--- src/rtl/alu_seq.sv ---
// Registered 8-op ALU with valid/ready handshakes on both sides.
// sel=111 runs an iterative shift-add multiply over WIDTH cycles.
module alu_seq #(
    parameter int WIDTH = 8
) (
    input  logic             clk,
    input  logic             rst,
    input  logic             in_valid,
    output logic             in_ready,
    input  logic [WIDTH-1:0] a,
    input  logic [WIDTH-1:0] b,
    input  logic [2:0]       sel,
    output logic             out_valid,
    input  logic             out_ready,
    output logic [WIDTH-1:0] c,
    output logic             borrow,
    output logic             carry,
    output logic             equal,
    output logic             less,
    output logic             more
);

    localparam int CNT_W = $clog2(WIDTH + 1);

    typedef enum logic [1:0] {
        S_IDLE = 2'd0,
        S_MUL  = 2'd1,
        S_HOLD = 2'd2
    } state_t;

    state_t               r_state;
    logic                 r_out_valid;
    logic [WIDTH-1:0]     r_c;
    logic                 r_borrow;
    logic                 r_carry;
    logic                 r_equal;
    logic                 r_less;
    logic                 r_more;
    logic [2*WIDTH-1:0]   r_acc;
    logic [2*WIDTH-1:0]   r_mcand;
    logic [WIDTH-1:0]     r_mplier;
    logic [CNT_W-1:0]     r_cnt;

    logic [WIDTH:0]       w_sum;
    logic [WIDTH:0]       w_dif;
    logic [WIDTH-1:0]     w_c;
    logic                 w_borrow;
    logic                 w_carry;
    logic                 w_equal;
    logic                 w_less;
    logic                 w_more;
    logic [2*WIDTH-1:0]   w_acc_nx;
    logic [2*WIDTH-1:0]   w_a_ext;

    assign in_ready  = (r_state == S_IDLE);
    assign out_valid = r_out_valid;
    assign c         = r_c;
    assign borrow    = r_borrow;
    assign carry     = r_carry;
    assign equal     = r_equal;
    assign less      = r_less;
    assign more      = r_more;

    assign w_sum   = {1'b0, a} + {1'b0, b};
    assign w_dif   = {1'b0, a} - {1'b0, b};
    assign w_a_ext = {{WIDTH{1'b0}}, a};

    always_comb begin
        w_c      = '0;
        w_borrow = 1'b0;
        w_carry  = 1'b0;
        w_equal  = 1'b0;
        w_less   = 1'b0;
        w_more   = 1'b0;
        unique case (sel)
            3'b000: begin
                w_c     = w_sum[WIDTH-1:0];
                w_carry = w_sum[WIDTH];
            end
            3'b001: begin
                w_c      = w_dif[WIDTH-1:0];
                w_borrow = (a < b);
            end
            3'b010: w_c = a ^ b;
            3'b011: w_c = a & b;
            3'b100: w_c = ~(a | b);
            3'b101: w_c = ~(a & b);
            3'b110: begin
                w_equal = (a == b);
                w_less  = (a < b);
                w_more  = (a > b);
            end
            3'b111: w_c = '0;
        endcase
    end

    // One partial product per cycle; the first is folded into the accept edge
    assign w_acc_nx = r_acc + (r_mplier[0] ? r_mcand : '0);

    always_ff @(posedge clk or posedge rst) begin
        if (rst) begin
            r_state     <= S_IDLE;
            r_out_valid <= 1'b0;
            r_c         <= '0;
            r_borrow    <= 1'b0;
            r_carry     <= 1'b0;
            r_equal     <= 1'b0;
            r_less      <= 1'b0;
            r_more      <= 1'b0;
            r_acc       <= '0;
            r_mcand     <= '0;
            r_mplier    <= '0;
            r_cnt       <= '0;
        end else begin
            unique case (r_state)
                S_IDLE: begin
                    if (in_valid) begin
                        if (sel == 3'b111) begin
                            r_acc    <= b[0] ? w_a_ext : '0;
                            r_mcand  <= w_a_ext << 1;
                            r_mplier <= b >> 1;
                            r_cnt    <= CNT_W'(WIDTH - 2);
                            r_state  <= S_MUL;
                        end else begin
                            r_c         <= w_c;
                            r_borrow    <= w_borrow;
                            r_carry     <= w_carry;
                            r_equal     <= w_equal;
                            r_less      <= w_less;
                            r_more      <= w_more;
                            r_out_valid <= 1'b1;
                            r_state     <= S_HOLD;
                        end
                    end
                end
                S_MUL: begin
                    r_acc    <= w_acc_nx;
                    r_mcand  <= r_mcand << 1;
                    r_mplier <= r_mplier >> 1;
                    if (r_cnt == '0) begin
                        r_c         <= w_acc_nx[WIDTH-1:0];
                        r_carry     <= |w_acc_nx[2*WIDTH-1:WIDTH];
                        r_borrow    <= 1'b0;
                        r_equal     <= 1'b0;
                        r_less      <= 1'b0;
                        r_more      <= 1'b0;
                        r_out_valid <= 1'b1;
                        r_state     <= S_HOLD;
                    end else begin
                        r_cnt <= r_cnt - 1'b1;
                    end
                end
                S_HOLD: begin
                    if (out_ready) begin
                        r_out_valid <= 1'b0;
                        r_state     <= S_IDLE;
                    end
                end
                default: r_state <= S_IDLE;
            endcase
        end
    end

endmodule

--- config.mk ---
export PLATFORM = ihp-sg13g2
export DESIGN_NAME = alu_seq
export DESIGN_NICKNAME = d
export VERILOG_FILES = /design/src/rtl/alu_seq.sv
export SDC_FILE = /design/constraint.sdc
export NUM_CORES = 1
export LEC_CHECK = 0
export BUFFER_PORTS_ARGS = -buffer_cell sg13g2_buf_2
export CAP_MARGIN = 20
export CORE_ASPECT_RATIO = 0.5
export CORE_MARGIN = 24
export CORE_UTILIZATION = 55
export CTS_BUF_LIST = sg13g2_buf_2 sg13g2_buf_4 sg13g2_buf_8
export CTS_CLUSTER_SIZE = 6
export DETAILED_ROUTE_END_ITERATION = 6
export MAX_ROUTING_LAYER = Metal4
export PLACE_DENSITY = 0.81
export SLEW_MARGIN = 30
export SYNTH_ARGS = -nofsm -noshare
export SYNTH_HDL_FRONTEND = slang
export SYNTH_SLANG_ARGS = --single-unit
export TNS_END_PERCENT = 30
--- constraint.sdc ---
create_clock -name clk -period 2.5 [get_ports clk]
set_input_delay 0.5 -clock clk [delete_from_list [all_inputs] [get_ports clk]]
set_output_delay 0.5 -clock clk [all_outputs]
set_load 0.03 [all_outputs]
==> flow_summary.json, run 1 <==
{
  "ys_ff_latch": 58,
  "wirelength_microns": 16820,
  "hold-path-endpoint": "r_cnt[3]$_DFFE_PP0P_",
  "cap_violations": 0,
  "n_fill_cell": 787,
  "coreArea_sq_um": 14330,
  "setup_ws_ps": 221.3,
  "fin_setup_tns_ps": 0,
  "worst_slew_pin_slew_ps": 365.1,
  "dp_slack_ps": 217.4,
  "cts_root_buf": "buf_8",
  "cts_buffers": 17,
  "dieArea_sq_um": 29620,
  "drt-vias-per-instance": 6.639,
  "p_clk_share_pct": 19.2,
  "syn-num-nets": 639,
  "diodes": 0,
  "clock_latency_ps": 220,
  "slowest_stage": "a221oi_1",
  "slowest_delay_ps": 280,
  "p_sw_share_pct": 32.66,
  "ys_seq_area_share_pct": 34.71,
  "hold_path.class": "reg -> reg",
  "via_count": 4508,
  "wl_per_cell_microns": 24.78,
  "synth_top_area_cell": "dfrbpq_1",
  "hold_viol": 0,
  "powerDensity_nw_per_um2": 468.1,
  "fp.dieW_microns": 220.6,
  "hold_path_depth": 1,
  "netlist.area_leader.share_pct": 34.71,
  "drtIter0Drc": 391,
  "critPathArrivalTime_ps": 2370,
  "instances_no_fill": 679,
  "final_core_util_pct": 61.33,
  "grt_pass1_vias": 4412,
  "ys_types": 33,
  "cp-start-kind": "register",
  "cts_tree": "done",
  "path_clk_slew_ps": 30,
  "antenna_found_initial": 0,
  "multi_input_area_sq_um": 4469,
  "status": "finished with violations",
  "synth_flop_cell": "dfrbpq_1",
  "r2r_cells": 13,
  "yosysWarningCount": 1,
  "slew_headroom_pct": 85.44,
  "cts.sinks": 58,
  "placementRows": 22,
  "p_comb_share_pct": 33.8,
  "reg2reg_to": "carry$_DFFE_PP0P_",
  "area_delta_synth_final_pct": 7.334,
  "die_y_microns": 134.3,
  "synth_cells": 616,
  "setup_violations": 0,
  "synth_area_leaders": "dfrbpq_1 35%, o21ai_1 7.9%, a21oi_1 6.2%, nand2_1 5.4%, a22oi_1 5.0%",
  "ys_top_cells_by_count": "71 x o21ai_1, 61 x nand2_1, 58 x dfrbpq_1",
  "required_ps": 2600,
  "start_util_pct": 57.14,
  "period_needed_ps": 2279,
  "rrSetupSlack_ps": 220,
  "grt_pass1_wl_microns": 27500,
  "r2r-start": "r_mcand[2]$_DFFE_PP0P_",
  "netlist_area_sq_um": 8188,
  "grt_overflow": 0,
  "syn_avg_cell_area_sq_um": 13.29,
  "grt_max_degree": 17,
  "final_nets": 698,
  "layout-drive-gt1-share_pct": 8.984,
  "regArea_sq_um": 2841,
  "cts_buffer_depth": 2,
  "port_buffers": 37,
  "fin_worst_skew_ps": 4.283,
  "taps": 0,
  "seqPwrFrac_pct": 47.1,
  "htree_levels": 4,
  "drt-pass1-iter-count": 4,
  "cp_cell_sequence": "a22oi_1 > o21ai_1 > a221oi_1 > a221oi_1 > o21ai_1 > buf_1 > a221oi_1 > or3_1 > mux2_2 > inv_1 > or4_1 > o21ai_1 > a22oi_1",
  "critPathKind": "reg -> reg",
  "internal_power_mw": 2.770,
  "place.gp.congestion": 0.5922,
  "synth_most_common_cell": "o21ai_1",
  "dp_cells": 655,
  "report.final.slew_viol_count": 0,
  "hold_ws_ps": 281.7,
  "cts-resized-gates": 0,
  "fmax_mhz": 438.8,
  "fin_crit_sh_pct": 91.15,
  "worstHoldStart": "r_cnt[3]$_DFFE_PP0P_",
  "p_switching_mw": 1.344,
  "violations": "fanout limit",
  "cp-end-kind": "register",
  "drc": 0,
  "grtUsageTotal_pct": 10.91,
  "crit_fanout": 6,
  "ant_nets": 0,
  "io_pins": 38,
  "dp_hpwl_microns": 12900,
  "leakagePower_nw": 389.9,
  "rsz0062_at_grt": "no",
  "ir_drop_uv": 5543,
  "drv_fanout": 1
}
[cells in the final DEF (no fill, tap or decap), drive strengths merged, types with 8 or more instances in the layout]
cell type and count:
inv 61, a21o 19, xor2 9, nand4 10
a21oi 56, nand2 61, xnor2 28, a22oi 38
nand3 12, a221oi 17, buf 110, o21ai 71
dfrbpq 58, nor2 49, nor2b 8, nand2b 14
nor3 12, and2 15
[stage by stage]
| step | instance area [sq um] | total power [mW] |
|---|---|---|
| detailed placement | 8348 | 3.310 |
| floorplan | 8188 | 3.015 |
| CTS | 8782 | 4.109 |
| global route | 8789 | 4.360 |
| finish | 8789 | 4.114 |
| global placement | 8348 | 3.263 |
[power groups by stage]
stage               registers, mW  logic (mW)  clock network, mW
global placement             1.93        1.33                  0
finish                       1.94        1.39              0.788
global route                 1.97        1.55              0.837
CTS                          1.93        1.38              0.797
floorplan                    1.94        1.08                  0
detailed placement           1.94        1.37                  0
[sequential cells by signal (all words and copies together) (netlist names)]
register	cells
more	1
r_mcand	15
equal	1
out_valid	1
r_mplier	7
r_state	2
c	8
carry	1
less	1
r_acc	16
borrow	1
r_cnt	4
[layer usage]
layer / part of all wire (%) / wire length, microns / vias to the layer above / track usage, %
Metal2: 49 / 8273 / 2082 / 19.42
Metal3: 47 / 7833 / 144 / 12.74
Metal4: 4.3 / 716 / 0 / 0
Metal5: 0 / 0 / - / -
Metal1: - / - / 2282 / -
[final cells by class]
type	count	area share, %
Inverter	55	3.448
Timing Repair Buffer	93	8.443
Clock buffer	17	4.562
Multi-Input combinational cell	450	50.85
Sequential cell	58	32.33
Clock inverter	6	0.3716
[worst max path at each step]
stage	startpoint	end	cells after the start
floorplan	a[0]	c[7]$_DFFE_PP0P_	13
global placement	r_acc[2]$_DFFE_PP0P_	carry$_DFFE_PP0P_	13
detailed placement	r_mcand[2]$_DFFE_PP0P_	carry$_DFFE_PP0P_	13
CTS	r_mcand[2]$_DFFE_PP0P_	carry$_DFFE_PP0P_	13
global route	r_mcand[2]$_DFFE_PP0P_	carry$_DFFE_PP0P_	13
finish	r_mcand[2]$_DFFE_PP0P_	carry$_DFFE_PP0P_	13
[critical path, delay by kind of cell (launching register included)]
kind	cells	cell delay, ps
AND/OR/NAND/NOR	2	360
multiplexers	1	140
flip-flops	1	230
AO/OA/AOI/OAI	8	1250
buffers and inverters	2	180
[kinds of logic (layout without fill, tap and decap cells)]
kind of cell,count (synthesis),after routing,share of synthesized area [%]
buf+inv,108,171,10.73
xor+xnor,37,37,6.560
flops,58,58,34.71
compound gates,201,201,25.07
mux,7,7,1.596
simple gates,205,205,21.34
[timing repair]
| item | 4_1_cts | 5_1_grt |
|---|---|---|
| hold buffers | 0 | 0 |
| setup buffers | 0 | 1 |
| setup endpoints to repair | 0 | 1 |
Note: power is estimated with default switching activity, not from simulation.
==> run 2: changes to the inputs <==
Settings changed: MAX_ROUTING_LAYER Metal4 to not set.
==> flow_summary.json, run 2 (synthesis results as in run 1) <==
{
  "cts_tree": "done",
  "p_comb_share_pct": 33.8,
  "report.final.slew_viol_count": 0,
  "largest_register_ffs": 16,
  "coreArea_sq_um": 14330,
  "final_nets": 698,
  "cp-start-kind": "register",
  "drc": 0,
  "io_pins": 38,
  "cts_root_buf": "buf_8",
  "cap_violations": 0,
  "taps": 0,
  "ir_drop_uv": 5582,
  "slew_headroom_pct": 85.80,
  "hold_path.class": "reg -> reg",
  "htree_levels": 4,
  "slowest_stage": "a221oi_1",
  "cts_setup_buffers": 0,
  "grt_max_degree": 17,
  "grt_pass1_wl_microns": 27420,
  "seqPwrFrac_pct": 47.0,
  "port_buffers": 37,
  "placementRows": 22,
  "slowest_delay_ps": 270,
  "n_fill_cell": 787,
  "cp-end-kind": "register",
  "placed_area_sq_um": 8348,
  "setup_violations": 0,
  "area_delta_synth_final_pct": 7.334,
  "critPathKind": "reg -> reg",
  "status": "finished with violations",
  "dp_hpwl_microns": 12900,
  "final_cell_mix": "71 x o21ai_1, 61 x nand2_1, 59 x inv_1, 58 x dfrbpq_1",
  "fin_area_sq_um": 8789,
  "clock_latency_ps": 220,
  "layout-drive-gt1-share_pct": 8.984,
  "p_clk_share_pct": 19.2,
  "cp_cell_sequence": "a22oi_1 > o21ai_1 > a221oi_1 > a221oi_1 > o21ai_1 > buf_1 > a221oi_1 > or3_1 > mux2_2 > inv_1 > or4_1 > o21ai_1 > a22oi_1",
  "drt-vias-per-instance": 6.568,
  "hold_viol": 0,
  "grt_pass1_vias": 4396,
  "violations": "fanout limit",
  "cts_hold_buf": 0,
  "regMostFlops": "r_acc",
  "internal_power_mw": 2.770,
  "p_sw_share_pct": 32.70,
  "place.gp.congestion": 0.4820,
  "worst_slew_pin_slew_ps": 356.1,
  "fp.dieW_microns": 220.6,
  "cts_buffer_depth": 2,
  "grt_overflow": 0,
  "ant_nets": 0,
  "p_switching_mw": 1.346,
  "critPathArrivalTime_ps": 2380,
  "crit_fanout": 6,
  "fin_crit_sh_pct": 91.22,
  "cts-resized-gates": 0,
  "via_count": 4460,
  "diodes": 0,
  "cts.sinks": 58,
  "drv_fanout": 1,
  "leakagePower_nw": 389.9,
  "cts_buffers": 17,
  "dieArea_sq_um": 29620,
  "final_core_util_pct": 61.33,
  "cp-startpoint": "r_mcand[2]$_DFFE_PP0P_",
  "fin_setup_tns_ps": 0,
  "powerDensity_nw_per_um2": 468.4,
  "start_util_pct": 57.14,
  "rsz0062_at_grt": "no",
  "wirelength_microns": 16770,
  "wl_per_cell_microns": 24.70,
  "layout_commonest_cell": "o21ai_1",
  "drtIter0Drc": 287,
  "required_ps": 2600,
  "hold_ws_ps": 282.2,
  "r2r-start": "r_mcand[2]$_DFFE_PP0P_",
  "grtUsageTotal_pct": 7.820,
  "drt-pass1-iter-count": 5,
  "fin_worst_skew_ps": 3.883,
  "cp_num_buf_inv": 2,
  "period_needed_ps": 2280,
  "fmax_mhz": 438.5,
  "die_y_microns": 134.3,
  "worstHoldStart": "r_cnt[3]$_DFFE_PP0P_",
  "path_clk_slew_ps": 30,
  "antenna_found_initial": 0,
  "path_delay_family": "compound AO/OA/AOI/OAI gates"
}
## run 2: cell counts in the layout (fill, tap and decap cells not counted)
No cell type changed its count.
## run 2: worst paths after layout
check                                           to  slack [ps]  cells after the start
min reg2reg                   r_cnt[3]$_DFFE_PP0P_         280                      1
max reg2reg                      carry$_DFFE_PP0P_         220                     13
min in group asynchronous  r_mcand[15]$_DFFE_PP0P_         570                      2
max in group asynchronous   r_mcand[2]$_DFFE_PP0P_        1360                      4
max                              carry$_DFFE_PP0P_         220                     13
min                           r_cnt[3]$_DFFE_PP0P_         280                      1
## run 2: cell type report
| class | count | area, sq um | area share, % |
|---|---|---|---|
| multi-input cells | 450 | 4469 | 50.85 |
| flip-flops and latches | 58 | 2841 | 32.33 |
| repair buffers | 93 | 742.1 | 8.443 |
| clock buffers | 17 | 401.0 | 4.562 |
| inverters | 55 | 303.0 | 3.448 |
| clock inverters | 6 | 32.66 | 0.3716 |
## run 2: layer usage
layer   global-route usage, %  wire length [microns]  vias to the layer above
Metal1                      -                      -                     2282
Metal2                  19.37                   8316                     2024
Metal3                  12.60                   7738                      149
Metal4                 0.1219                    678                        5
Metal5                      0                     39                        -
## run 2: per-stage QoR
step / worst slack [ps] / cells / power [mW]
2_1_floorplan: 509.2 / 616 / 3.015
3_3_place_gp: 279.9 / 655 / 3.263
3_5_place_dp: 217.4 / 655 / 3.310
4_1_cts: 194.0 / 678 / 4.109
5_1_grt: 14.46 / 679 / 4.359
6_report: 219.6 / 679 / 4.117
## run 2: power by group through the flow
stage          Clock [mW]  Combinational [mW]  Sequential (mW)
6_report            0.790                1.39             1.94
5_1_grt             0.836                1.55             1.97
4_1_cts             0.797                1.38             1.93
3_5_place_dp            0                1.37             1.94
3_3_place_gp            0                1.33             1.93
2_1_floorplan           0                1.08             1.94
